[src/rtl/arb_pkg.sv]
// Shared types and line-address helpers for the prefetch-aware memory arbiter.
package arb_pkg;

  typedef enum logic [1:0] {
    IDLE  = 2'd0,
    ISSUE = 2'd1,
    RESP  = 2'd2
  } arb_state_t;

  typedef enum logic [1:0] {
    GNT_NONE = 2'd0,
    GNT_D    = 2'd1,
    GNT_I    = 2'd2,
    GNT_PF   = 2'd3
  } arb_grant_t;

  localparam int unsigned LINE_OFFSET_BITS = 5;
  localparam logic [31:0] LINE_MASK = ~((32'd1 << LINE_OFFSET_BITS) - 32'd1);

  function automatic logic [31:0] line_base(input logic [31:0] addr);
    return addr & LINE_MASK;
  endfunction

  function automatic logic same_line(input logic [31:0] a, input logic [31:0] b);
    return ((a ^ b) & LINE_MASK) == 32'd0;
  endfunction

endpackage

[src/rtl/pf_mem_arbiter.sv]
// Three-way arbiter (D-cache > I-cache > prefetch) onto one cacheline adaptor port;
// demand reads hitting the in-flight prefetch line piggyback on that transaction.
module pf_mem_arbiter
  import arb_pkg::*;
(
  input  logic         clk,
  input  logic         rst,
  input  logic         icache_read,
  input  logic [31:0]  icache_address,
  output logic [255:0] icache_rdata,
  output logic         icache_resp,
  input  logic         dcache_read,
  input  logic         dcache_write,
  input  logic [31:0]  dcache_address,
  input  logic [255:0] dcache_wdata,
  output logic [255:0] dcache_rdata,
  output logic         dcache_resp,
  input  logic         pf_read,
  input  logic [31:0]  pf_address,
  output logic [255:0] pf_rdata,
  output logic         pf_resp,
  output logic         mem_read,
  output logic         mem_write,
  output logic [31:0]  mem_address,
  output logic [255:0] mem_wdata,
  input  logic [255:0] mem_rdata,
  input  logic         mem_resp
);

  arb_state_t   state_q, state_d;
  arb_grant_t   grant_q, grant_d;
  logic [31:0]  addr_q, addr_d;
  logic [255:0] wdata_q, wdata_d;
  logic [255:0] line_q, line_d;
  logic         merge_i_q, merge_i_d;
  logic         merge_d_q, merge_d_d;
  logic         mem_read_q, mem_read_d;
  logic         mem_write_q, mem_write_d;
  logic         icache_resp_q, icache_resp_d;
  logic         dcache_resp_q, dcache_resp_d;
  logic         pf_resp_q, pf_resp_d;
  logic         hit_i_s;
  logic         hit_d_s;

  // Only reads may join an in-flight prefetch; writes always wait for IDLE.
  assign hit_i_s = (grant_q == GNT_PF) && icache_read && same_line(icache_address, addr_q);
  assign hit_d_s = (grant_q == GNT_PF) && dcache_read && same_line(dcache_address, addr_q);

  // Next-state logic: grant, issue, response pulse and merge tracking.
  always_comb begin
    state_d       = state_q;
    grant_d       = grant_q;
    addr_d        = addr_q;
    wdata_d       = wdata_q;
    line_d        = line_q;
    merge_i_d     = merge_i_q;
    merge_d_d     = merge_d_q;
    mem_read_d    = mem_read_q;
    mem_write_d   = mem_write_q;
    icache_resp_d = 1'b0;
    dcache_resp_d = 1'b0;
    pf_resp_d     = 1'b0;
    case (state_q)
      IDLE: begin
        if (dcache_read || dcache_write) begin
          grant_d     = GNT_D;
          addr_d      = line_base(dcache_address);
          wdata_d     = dcache_wdata;
          mem_read_d  = ~dcache_write;
          mem_write_d = dcache_write;
          state_d     = ISSUE;
        end else if (icache_read) begin
          grant_d     = GNT_I;
          addr_d      = line_base(icache_address);
          wdata_d     = 256'd0;
          mem_read_d  = 1'b1;
          mem_write_d = 1'b0;
          state_d     = ISSUE;
        end else if (pf_read) begin
          grant_d     = GNT_PF;
          addr_d      = line_base(pf_address);
          wdata_d     = 256'd0;
          mem_read_d  = 1'b1;
          mem_write_d = 1'b0;
          state_d     = ISSUE;
        end else begin
          grant_d = GNT_NONE;
          state_d = IDLE;
        end
      end
      ISSUE: begin
        merge_i_d = merge_i_q | hit_i_s;
        merge_d_d = merge_d_q | hit_d_s;
        if (mem_resp) begin
          line_d        = mem_rdata;
          mem_read_d    = 1'b0;
          mem_write_d   = 1'b0;
          icache_resp_d = (grant_q == GNT_I) | merge_i_d;
          dcache_resp_d = (grant_q == GNT_D) | merge_d_d;
          pf_resp_d     = (grant_q == GNT_PF);
          state_d       = RESP;
        end else begin
          state_d = ISSUE;
        end
      end
      RESP: begin
        grant_d   = GNT_NONE;
        merge_i_d = 1'b0;
        merge_d_d = 1'b0;
        state_d   = IDLE;
      end
      default: begin
        grant_d     = GNT_NONE;
        merge_i_d   = 1'b0;
        merge_d_d   = 1'b0;
        mem_read_d  = 1'b0;
        mem_write_d = 1'b0;
        state_d     = IDLE;
      end
    endcase
  end

  // State and output registers with synchronous reset.
  always_ff @(posedge clk) begin
    if (rst) begin
      state_q       <= IDLE;
      grant_q       <= GNT_NONE;
      addr_q        <= 32'd0;
      wdata_q       <= 256'd0;
      line_q        <= 256'd0;
      merge_i_q     <= 1'b0;
      merge_d_q     <= 1'b0;
      mem_read_q    <= 1'b0;
      mem_write_q   <= 1'b0;
      icache_resp_q <= 1'b0;
      dcache_resp_q <= 1'b0;
      pf_resp_q     <= 1'b0;
    end else begin
      state_q       <= state_d;
      grant_q       <= grant_d;
      addr_q        <= addr_d;
      wdata_q       <= wdata_d;
      line_q        <= line_d;
      merge_i_q     <= merge_i_d;
      merge_d_q     <= merge_d_d;
      mem_read_q    <= mem_read_d;
      mem_write_q   <= mem_write_d;
      icache_resp_q <= icache_resp_d;
      dcache_resp_q <= dcache_resp_d;
      pf_resp_q     <= pf_resp_d;
    end
  end

  assign icache_rdata = line_q;
  assign dcache_rdata = line_q;
  assign pf_rdata     = line_q;
  assign icache_resp  = icache_resp_q;
  assign dcache_resp  = dcache_resp_q;
  assign pf_resp      = pf_resp_q;
  assign mem_read     = mem_read_q;
  assign mem_write    = mem_write_q;
  assign mem_address  = addr_q;
  assign mem_wdata    = wdata_q;

endmodule
[config.mk]
export PLATFORM = ihp-sg13g2
export DESIGN_NAME = pf_mem_arbiter
export DESIGN_NICKNAME = d
export VERILOG_FILES = /design/src/rtl/arb_pkg.sv /design/src/rtl/pf_mem_arbiter.sv
export SDC_FILE = /design/constraint.sdc
export NUM_CORES = 1
export LEC_CHECK = 0
export BUFFER_PORTS_ARGS = -buffer_cell sg13g2_buf_2
export CAP_MARGIN = 15
export CORE_AREA = 24 24 550 553
export DETAILED_ROUTE_END_ITERATION = 8
export DIE_AREA = 0 0 574 577
export GPL_ROUTABILITY_DRIVEN = 0
export SYNTH_ARGS = -nofsm -noshare
export SYNTH_HDL_FRONTEND = slang
export SYNTH_SLANG_ARGS = --single-unit
[constraint.sdc]
create_clock -name clk -period 1.33 [get_ports clk]
set_input_delay 0.133 -clock clk [delete_from_list [all_inputs] [get_ports clk]]
set_output_delay 0.133 -clock clk [all_outputs]
set_load 0.05 [all_outputs]
==> results.sh, run 1 <==
export IMPL_multiInputGateArea_mm2=0.0145
export IMPL_timing_critical_path_mode_cell="buf_2"
export IMPL_cp_max_fo=8
export IMPL_final_common_cell="buf_2"
export IMPL_hold_viol_final=0
export IMPL_synth_seq_cells=550
export IMPL_drtIter0Drc=2495
export IMPL_clock_sinks=550
export IMPL_crit_path_end_kind="flop"
export IMPL_r2r_start="state_q[1]"
export IMPL_post_synth_num_cell_types=29
export IMPL_rsz0062_at_grt="yes"
export IMPL_critPathLaunch="pf_read"
export IMPL_routed_via_density=5.68
export IMPL_grt_overflow=0
export IMPL_p_int_mw=38.0
export IMPL_grt_max_degree=17
export IMPL_path_clk_slew_ns=0.03
export IMPL_yosys_area_top_type="dfrbpq_1"
export IMPL_cts_max_level=4
export IMPL_criticalPathCategory="input port to flop"
export IMPL_violations="fanout limit"
export IMPL_syn2layout_area_growth_pct=60.1
export IMPL_clockRootBuffer="buf_16"
export IMPL_routed_wl_mm=282
export IMPL_antenna_found_initial=22
export IMPL_slowest_stage="dlygate4sd3_1"
export IMPL_clkPwrFrac_pct=31.7
export IMPL_synthFlopType="dfrbpq_1"
export IMPL_die_h_um=577
export IMPL_seq_area_mm2=0.0270
export IMPL_path_delay_family="buffers and inverters"
export IMPL_wl_per_cell_um=53.0
export IMPL_hp_start="icache_address[21]"
export IMPL_cts_tree="built"
export IMPL_total_power_mw=51.2
export IMPL_grtUsageTotal_pct=10.5
export IMPL_status="finished with violations"
export IMPL_setup_viol_count_final=0
export IMPL_tapCellCount=0
export IMPL_drc=0
export IMPL_p_per_area_mw_per_mm2=655
export IMPL_arrival_ns=1.53
export IMPL_layout_common_cells="buf_2, nand2_1, tiehi"
export IMPL_grt_pass1_wl_mm=355
export IMPL_period_share_pct=97.6
export IMPL_drtPass1Iterations=6
export IMPL_nets=5912
export IMPL_yosysWarningCount=1
export IMPL_slew_violations=0
export IMPL_synth_area_mm2=0.0488
export IMPL_detail_route_antenna_nets=0
export IMPL_initial_core_util_pct=17.7
export IMPL_synth_top_area_share_pct=55.2
export IMPL_drive_gt1_share_pct=40.3
export IMPL_worstHoldPathType="input port to flop"
export IMPL_clockBufferDepth=3
export IMPL_max_freq_mhz=770
export IMPL_grt_pass1_vias=29900
export IMPL_num_fill_cells=18200
export IMPL_die_x_um=574
export IMPL_cp_start_kind="input port"
export IMPL_finClkSkew_ns=0.0215
export IMPL_leakage_nw=13100
export IMPL_period_needed_ns=1.30
export IMPL_coreArea_mm2=0.276
export IMPL_crit_chain="dlygate4sd3_1 -> buf_2 -> nor4_2 -> nand2b_2 -> buf_16 -> buf_4 -> buf_2 -> buf_1 -> a22oi_1 -> nor2_2"
export IMPL_p_sw_mw=13.1
export IMPL_clock_latency_ns=0.37
export IMPL_vias=30200
export IMPL_drv_fanout=2
export IMPL_crit_buf_inv=6
export IMPL_final_util_pct=28.3
export IMPL_irDropWorstVdd_uv=10800
export IMPL_numCtsBuffers=86
export IMPL_pwr_share_seq_pct=48.2
export IMPL_die_area_mm2=0.331
export IMPL_pin_count=1676
export IMPL_power_switching_share_pct=25.7
export IMPL_synthCells=2800
export IMPL_max_stage_delay_ns=0.36
export IMPL_rows=139
export IMPL_syn_avg_cell_area_um2=17.4
export IMPL_synth_area_top_cells="dfrbpq_1, buf_1, nand2_1, a22oi_1, a21oi_1"
export IMPL_power_frac_comb_pct=20.1
export IMPL_drv_cap=0
export IMPL_yosysSeqAreaShare_pct=55.2
export IMPL_maxSlewHeadroom_pct=88.0
export IMPL_cp_required_ns=1.56
export IMPL_tightest_slew_ns=0.300
export IMPL_portBuffers=1655
export IMPL_place_hpwl_mm=242
[flip-flops by register name, summed over array words and instances, names as in the netlist]
name,cells
dcache_resp,1
state_q,2
dcache_rdata,256
mem_wdata,256
mem_address,27
merge_d_q,1
merge_i_q,1
icache_resp,1
mem_write,1
pf_resp,1
mem_read,1
grant_q,2
[kinds of logic after synthesis]
group                     share of synthesized area (%)
muxes                                              2.01
and+or+nand+nor                                    14.8
other                                            0.0297
xor gates and xnor gates                           1.61
AOI/OAI and AO/OA                                  11.2
DFF                                                55.2
buffers and inverters                              15.1
[worst paths after layout]
path / endpoint / cells past startpoint / slack, ns
setup / recovery: mem_wdata[252] / 10 / 0.03
hold reg to reg: merge_i_q / 2 / 0.29
hold / removal: icache_resp / 5 / 0.15
setup reg to reg: mem_wdata[165] / 9 / 0.08
[power by group through the flow]
stage                     sequential [mW]  clock (mW)  combinational (mW)
after floorplan                      26.0           0                4.32
after global placement               24.8           0                8.74
after detailed placement             24.8           0                8.81
after CTS                            24.7        16.3                9.95
after global routing                 24.8        17.0                10.7
final                                24.7        16.2                10.3
[layout make-up]
cell class	count	area share, %
antenna	10	0.0696
sequential	550	34.5
clock inverter	2	0.0139
multi-input combinational	1536	18.6
tie	555	5.15
inverter	1	0.00696
timing repair buffer	2567	36.1
clock buffer	97	5.63
[metal layers]
| layer | GRT usage, % | wire length [um] | share of wire, % | vias up |
|---|---|---|---|---|
| Metal1 | - | - | - | 13800 |
| Metal2 | 25.7 | 146000 | 52 | 14900 |
| Metal3 | 16.0 | 120000 | 43 | 1460 |
| Metal4 | 1.02 | 15400 | 5.5 | 48 |
| Metal5 | 0.109 | 998 | 0.35 | - |
[tightest hold or removal path, cell delays in order]
cell	delay, ns
buf_2	0.07
xor2_1	0.10
nor2_1	0.06
nand4_1	0.05
o21ai_1	0.06
[synthesized netlist by cell type (all sizes together), types with 2 or more instances]
cell type and instances:
nand4 6, buf 711, a22oi 257, nor2b 5
nor4 17, dfrbpq 550, and2 2, nand3 4
a21oi 285, nor2 265, nand2 570, xor2 54
mux2 54, o21ai 11, nand2b 3
[metrics by stage]
step	hold WS, ns	instance area (um2)	cells	setup TNS [ns]	setup WS (ns)
after floorplan	0.236	52800	3353	0	0.330
after global placement	0.279	64100	4656	0	0.0217
after detailed placement	0.283	64200	4664	-8.72	-0.279
after CTS	0.00309	77500	5304	0	0.00303
after global routing	0.0225	78100	5313	-1.36	-0.0399
final	0.152	78200	5318	0	0.0319
[repair_timing]
action                                  CTS  global route
endpoints found under the setup margin   29           251
pin swaps                                 1            60
hold endpoints to repair                544             1
setup buffers                             0             3
gates resized for setup                  12            85
hold buffers                            541             1
(Power assumes the default switching activity.)
==> run 2: changes to the inputs <==
==> constraint.sdc (replaced) <==
create_clock -name clk -period 1.33 [get_ports clk]
set_input_delay 0.3325 -clock clk [delete_from_list [all_inputs] [get_ports clk]]
set_output_delay 0.3325 -clock clk [all_outputs]
set_load 0.05 [all_outputs]
==> run 2 against run 1 <==
Net effect:
- the run still ends with fanout limit unresolved
- first-iteration DRC count is 7.1% lower
- flip-flop and latch count stayed put
- clock skew is 0.0067 ns lower
==> results.sh, run 2 (synthesis results as in run 1) <==
export IMPL_reg2regPathDepth=7
export IMPL_rsz0062_at_grt="yes"
export IMPL_grt_max_degree=17
export IMPL_p_per_area_mw_per_mm2=664
export IMPL_tightest_slew_ns=0.314
export IMPL_coreArea_mm2=0.276
export IMPL_place_ws_ns=-0.222
export IMPL_routed_via_density=5.75
export IMPL_violations="fanout limit"
export IMPL_crit_chain="nand3b_1 -> buf_4 -> buf_8 -> buf_1 -> buf_1 -> nand2_1 -> a21oi_1"
export IMPL_nets=5571
export IMPL_fin_cells=4969
export IMPL_layout_common_cells="buf_2, nand2_1, tiehi"
export IMPL_design_area_mm2=0.0768
export IMPL_place_hpwl_mm=242
export IMPL_die_h_um=577
export IMPL_pin_count=1676
export IMPL_arrival_ns=1.46
export IMPL_leakage_nw=13200
export IMPL_grt_overflow=0
export IMPL_drtPass1Iterations=5
export IMPL_period_needed_ns=1.24
export IMPL_slowest_stage="buf_1"
export IMPL_rows=139
export IMPL_antenna_found_initial=17
export IMPL_grtUsageTotal_pct=10.3
export IMPL_hold_viol_final=0
export IMPL_tapCellCount=0
export IMPL_syn2layout_area_growth_pct=57.3
export IMPL_crit_path_end_kind="flop"
export IMPL_worstHoldPathType="input port to flop"
export IMPL_period_share_pct=93.6
export IMPL_irDropWorstVdd_uv=12300
export IMPL_cts_max_level=4
export IMPL_drv_fanout=1
export IMPL_setup_ws_ns=0.0854
export IMPL_die_x_um=574
export IMPL_cts_tree="built"
export IMPL_die_area_mm2=0.331
export IMPL_maxSlewHeadroom_pct=87.5
export IMPL_clockRootBuffer="buf_16"
export IMPL_final_util_pct=27.8
export IMPL_cp_max_fo=8
export IMPL_drc=0
export IMPL_grt_pass1_vias=28400
export IMPL_clock_latency_ns=0.37
export IMPL_drv_cap=0
export IMPL_detail_route_antenna_nets=0
export IMPL_initial_core_util_pct=17.7
export IMPL_drive_gt1_share_pct=47.2
export IMPL_cp_required_ns=1.55
export IMPL_setup_viol_count_final=0
export IMPL_criticalPathCategory="flop to flop"
export IMPL_max_freq_mhz=803
export IMPL_timing_critical_path_mode_cell="buf_1"
export IMPL_portBuffers=1655
export IMPL_max_stage_delay_ns=0.21
export IMPL_finClkSkew_ns=0.0148
export IMPL_path_clk_slew_ns=0.03
export IMPL_place_area_mm2=0.0647
export IMPL_numCtsBuffers=86
export IMPL_slew_violations=0
export IMPL_whs_path_depth=3
export IMPL_holdWs_ns=0.145
export IMPL_routed_wl_mm=280
export IMPL_final_common_cell="buf_2"
export IMPL_clock_sinks=550
export IMPL_vias=28600
export IMPL_cp_start_kind="flop"
export IMPL_status="finished with violations"
export IMPL_placed_cells=4666
export IMPL_clockBufferDepth=3
export IMPL_drtIter0Drc=2319
export IMPL_wl_per_cell_um=56.4
export IMPL_grt_pass1_wl_mm=345
run 2: final timing paths:
check	from	endpoint	slack, ns
setup / recovery	state_q[1]	dcache_rdata[194]	0.09
hold / removal	mem_rdata[19]	dcache_rdata[19]	0.15
setup reg to reg	state_q[1]	dcache_rdata[194]	0.09
hold reg to reg	merge_i_q	merge_i_q	0.29
run 2: repair_timing:
action / in CTS / in global routing
hold buffers: 171 / 7
pin swaps: 1 / 3
resized for setup: 473 / 298
endpoints found under the hold margin: 171 / 7
endpoints found under the setup margin: 468 / 396
setup buffers: 11 / 13
run 2: per-stage QoR:
step | total power [mW] | TNS [ns]
after floorplan | 30.4 | 0
after global placement | 33.7 | -17.24
after detailed placement | 33.8 | -32.24
after CTS | 50.7 | -0.357
after global routing | 52.3 | -0.646
final | 51.0 | 0
run 2: final cells by class:
type	count	area, um2
Clock buffer	97	4400
Fill cell	18300	199000
Clock inverter	2	10.9
Antenna cell	2	10.9
Sequential cell	550	27300
Multi-Input combinational cell	1536	14500
Inverter	1	5.44
Tie cell	555	4030
Timing Repair Buffer	2226	26500
run 2: where the power goes:
| part | switching (mW) | internal (mW) | total, mW |
|---|---|---|---|
| combinational | 6.45 | 3.58 | 10.0 |
| clock | 5.55 | 10.6 | 16.1 |
| sequential | 0.938 | 23.9 | 24.8 |
| total | 12.9 | 38.0 | 51.0 |
run 2: per-layer routing:
metal	wire (um)	global-route usage [%]	up-vias
Metal5	998	0.116	-
Metal4	15700	0.835	45
Metal3	120000	16.0	1364
Metal2	143000	25.0	14200
Metal1	-	-	13000
run 2: critical path: cells and delay by family, from the launching register on:
| kind | cells | cell delay, ns |
|---|---|---|
| and+or+nand+nor | 2 | 0.20 |
| DFF | 1 | 0.20 |
| buffers and inverters | 4 | 0.59 |
| AOI/OAI and AO/OA | 1 | 0.12 |
==> run 3: changes to the inputs <==
--- a/config.mk
+++ b/config.mk
@@ -7,9 +7,10 @@
 export LEC_CHECK = 0
 export BUFFER_PORTS_ARGS = -buffer_cell sg13g2_buf_2
 export CAP_MARGIN = 15
-export CORE_AREA = 24 24 550 553
+export CORE_AREA = 24 24 553 556
+export CTS_BUF_LIST = sg13g2_buf_4 sg13g2_buf_8
 export DETAILED_ROUTE_END_ITERATION = 8
-export DIE_AREA = 0 0 574 577
+export DIE_AREA = 0 0 577 580
 export GPL_ROUTABILITY_DRIVEN = 0
 export SYNTH_ARGS = -nofsm -noshare
 export SYNTH_HDL_FRONTEND = slang
==> run 3 against run 2 <==
Net effect:
- the flow still finishes with violations (fanout limit)
- cell count is 4.5% higher
- critical path depth is 2 higher
- utilization is 1.2 points higher
- flip-flop and latch count stayed put
- clock skew is 0.0083 ns higher
- non-clock buffer count is 214 higher
- combinational power is 10% higher
- via count is 5.5% higher
- worst setup slack better by 0.011 ns
- critical endpoint is now dcache_rdata[171]
- largest cell class is now non-clock buffers
- largest power group unchanged
==> results.sh, run 3 (synthesis results as in run 1) <==
export IMPL_clock_latency_ns=0.43
export IMPL_p_per_area_mw_per_mm2=567
export IMPL_r2r_slack_ns=0.1
export IMPL_rows=140
export IMPL_r2r_end="dcache_rdata[171]"
export IMPL_place_hpwl_mm=245
export IMPL_r2r_start="state_q[1]"
export IMPL_crit_path_end_kind="flop"
export IMPL_clockBufferDepth=3
export IMPL_cp_max_fo=8
export IMPL_max_freq_mhz=811
export IMPL_grt_max_degree=17
export IMPL_drtPass1Iterations=5
export IMPL_criticalPathCategory="flop to flop"
export IMPL_drc=0
export IMPL_holdPathEnd="mem_wdata[188]"
export IMPL_placed_cells=4674
export IMPL_status="finished with violations"
export IMPL_antenna_found_initial=20
export IMPL_wl_metal4_mm=20.2
export IMPL_leakage_nw=13300
export IMPL_period_needed_ns=1.23
export IMPL_detail_route_antenna_nets=0
export IMPL_grtUsageTotal_pct=10.4
export IMPL_path_clk_slew_ns=0.04
export IMPL_max_stage_delay_ns=0.20
export IMPL_num_fill_cells=18300
export IMPL_nets=5787
export IMPL_cts_tree="built"
export IMPL_wl_per_cell_um=55.9
export IMPL_fin_cells=5194
export IMPL_layout_common_cells="buf_2, nand2_1, tiehi"
export IMPL_cp_start_kind="flop"
export IMPL_slew_violations=0
export IMPL_coreArea_mm2=0.280
export IMPL_tapCellCount=0
export IMPL_grt_pass1_vias=28500
export IMPL_finClkSkew_ns=0.0230
export IMPL_final_common_cell="buf_2"
export IMPL_die_x_um=577
export IMPL_grt_pass1_wl_mm=350
export IMPL_setup_ws_ns=0.0965
export IMPL_clockRootBuffer="buf_8"
export IMPL_timing_critical_path_mode_cell="buf_8"
export IMPL_die_h_um=580
export IMPL_worstHoldPathType="input port to flop"
export IMPL_clock_sinks=550
export IMPL_wl_metal3_mm=126
export IMPL_hold_viol_final=0
export IMPL_total_power_mw=46.0
export IMPL_tightest_slew_ns=0.267
export IMPL_drive_gt1_share_pct=47.9
export IMPL_routed_wl_mm=290
export IMPL_slowest_stage="dfrbpq_2"
export IMPL_pin_count=1676
export IMPL_portBuffers=1655
export IMPL_place_ws_ns=-0.431
export IMPL_maxSlewHeadroom_pct=89.3
export IMPL_final_util_pct=29.0
export IMPL_arrival_ns=1.53
export IMPL_cp_required_ns=1.63
export IMPL_grt_overflow=0
export IMPL_die_area_mm2=0.335
export IMPL_whs_path_depth=3
export IMPL_drv_cap=0
export IMPL_initial_core_util_pct=17.4
export IMPL_hp_start="dcache_wdata[188]"
export IMPL_vias=30200
export IMPL_routed_via_density=5.81
export IMPL_tns_ns=0
export IMPL_violations="fanout limit"
export IMPL_drv_fanout=1
export IMPL_numCtsBuffers=88
export IMPL_crit_chain="nand2b_1 -> nor2_2 -> buf_16 -> buf_2 -> buf_8 -> buf_8 -> buf_1 -> nand2_1 -> a21oi_1"
export IMPL_reg2regPathDepth=9
export IMPL_irDropWorstVdd_uv=11400
export IMPL_period_share_pct=92.7
export IMPL_drtIter0Drc=2868
export IMPL_syn2layout_area_growth_pct=66.3
export IMPL_rsz0062_at_grt="yes"
export IMPL_cts_max_level=4
export IMPL_wl_metal2_mm=142
export IMPL_setup_viol_count_final=0
run 3: cell types whose count changed in the layout (fill, tap and decap cells not counted), sizes merged:
cell,delta
antennanp,+3
buf,+92
inv,+8
dlygate4sd3,+122
run 3: per-stage QoR:
| step | hold slack (ns) | instance area [um2] |
|---|---|---|
| floorplan | 0.264 | 52800 |
| global placement | 0.281 | 64800 |
| CTS | 0.000193 | 73400 |
| finish | 0.0990 | 81200 |
| detailed placement | 0.284 | 64900 |
| global route | -0.0128 | 81200 |
run 3: how the worst max path moves through the flow:
stage / startpoint / depth (start not counted) / slack (ns) / to
after detailed placement: dcache_write / 12 / -0.43 / mem_wdata[155]
after global placement: mem_resp / 8 / -0.20 / dcache_rdata[168]
after global routing: state_q[1] / 8 / -0.08 / dcache_rdata[32]
after floorplan: icache_read / 8 / 0.15 / mem_wdata[195]
after CTS: state_q[0] / 8 / -0.04 / dcache_rdata[242]
final: state_q[1] / 9 / 0.1 / dcache_rdata[171]
run 3: where the power goes:
group	total, mW	switching [mW]	internal, mW
Sequential	24.7	0.919	23.8
Combinational	11.0	6.68	4.32
Clock	10.3	4.88	5.40
Total	46.0	12.5	33.5
run 3: layout make-up:
type,count,area [um2],area share (%)
Sequential cell,550,27300,33.7
Clock buffer,97,2290,2.82
Clock inverter,10,68.9,0.0849
Tie cell,555,4030,4.96
Multi-Input combinational cell,1536,14600,17.9
Antenna cell,5,27.2,0.0335
Inverter,1,5.44,0.00670
Timing Repair Buffer,2440,32900,40.5
run 3: metal layers:
metal   up-vias  track usage (%)  share of wire, %
Metal5        -            0.145              0.40
Metal4      116             1.26               7.0
Metal3     1666             16.7                44
Metal2    14900             24.1                49
Metal1    13500                -                 -
run 3: critical path: cells and delay by family (launching register included):
family,cells,cell delay [ns]
and+or+nand+nor,3,0.35
AOI/OAI and AO/OA,1,0.09
DFF,1,0.20
buffers and inverters,5,0.47
run 3: repair_timing:
action | CTS | global route
resized for setup | 561 | 621
setup buffers | 35 | 74
pin swaps | 1 | 1
endpoints found under the setup margin | 556 | 624
hold buffers | 160 | 140
hold endpoints to repair | 160 | 140
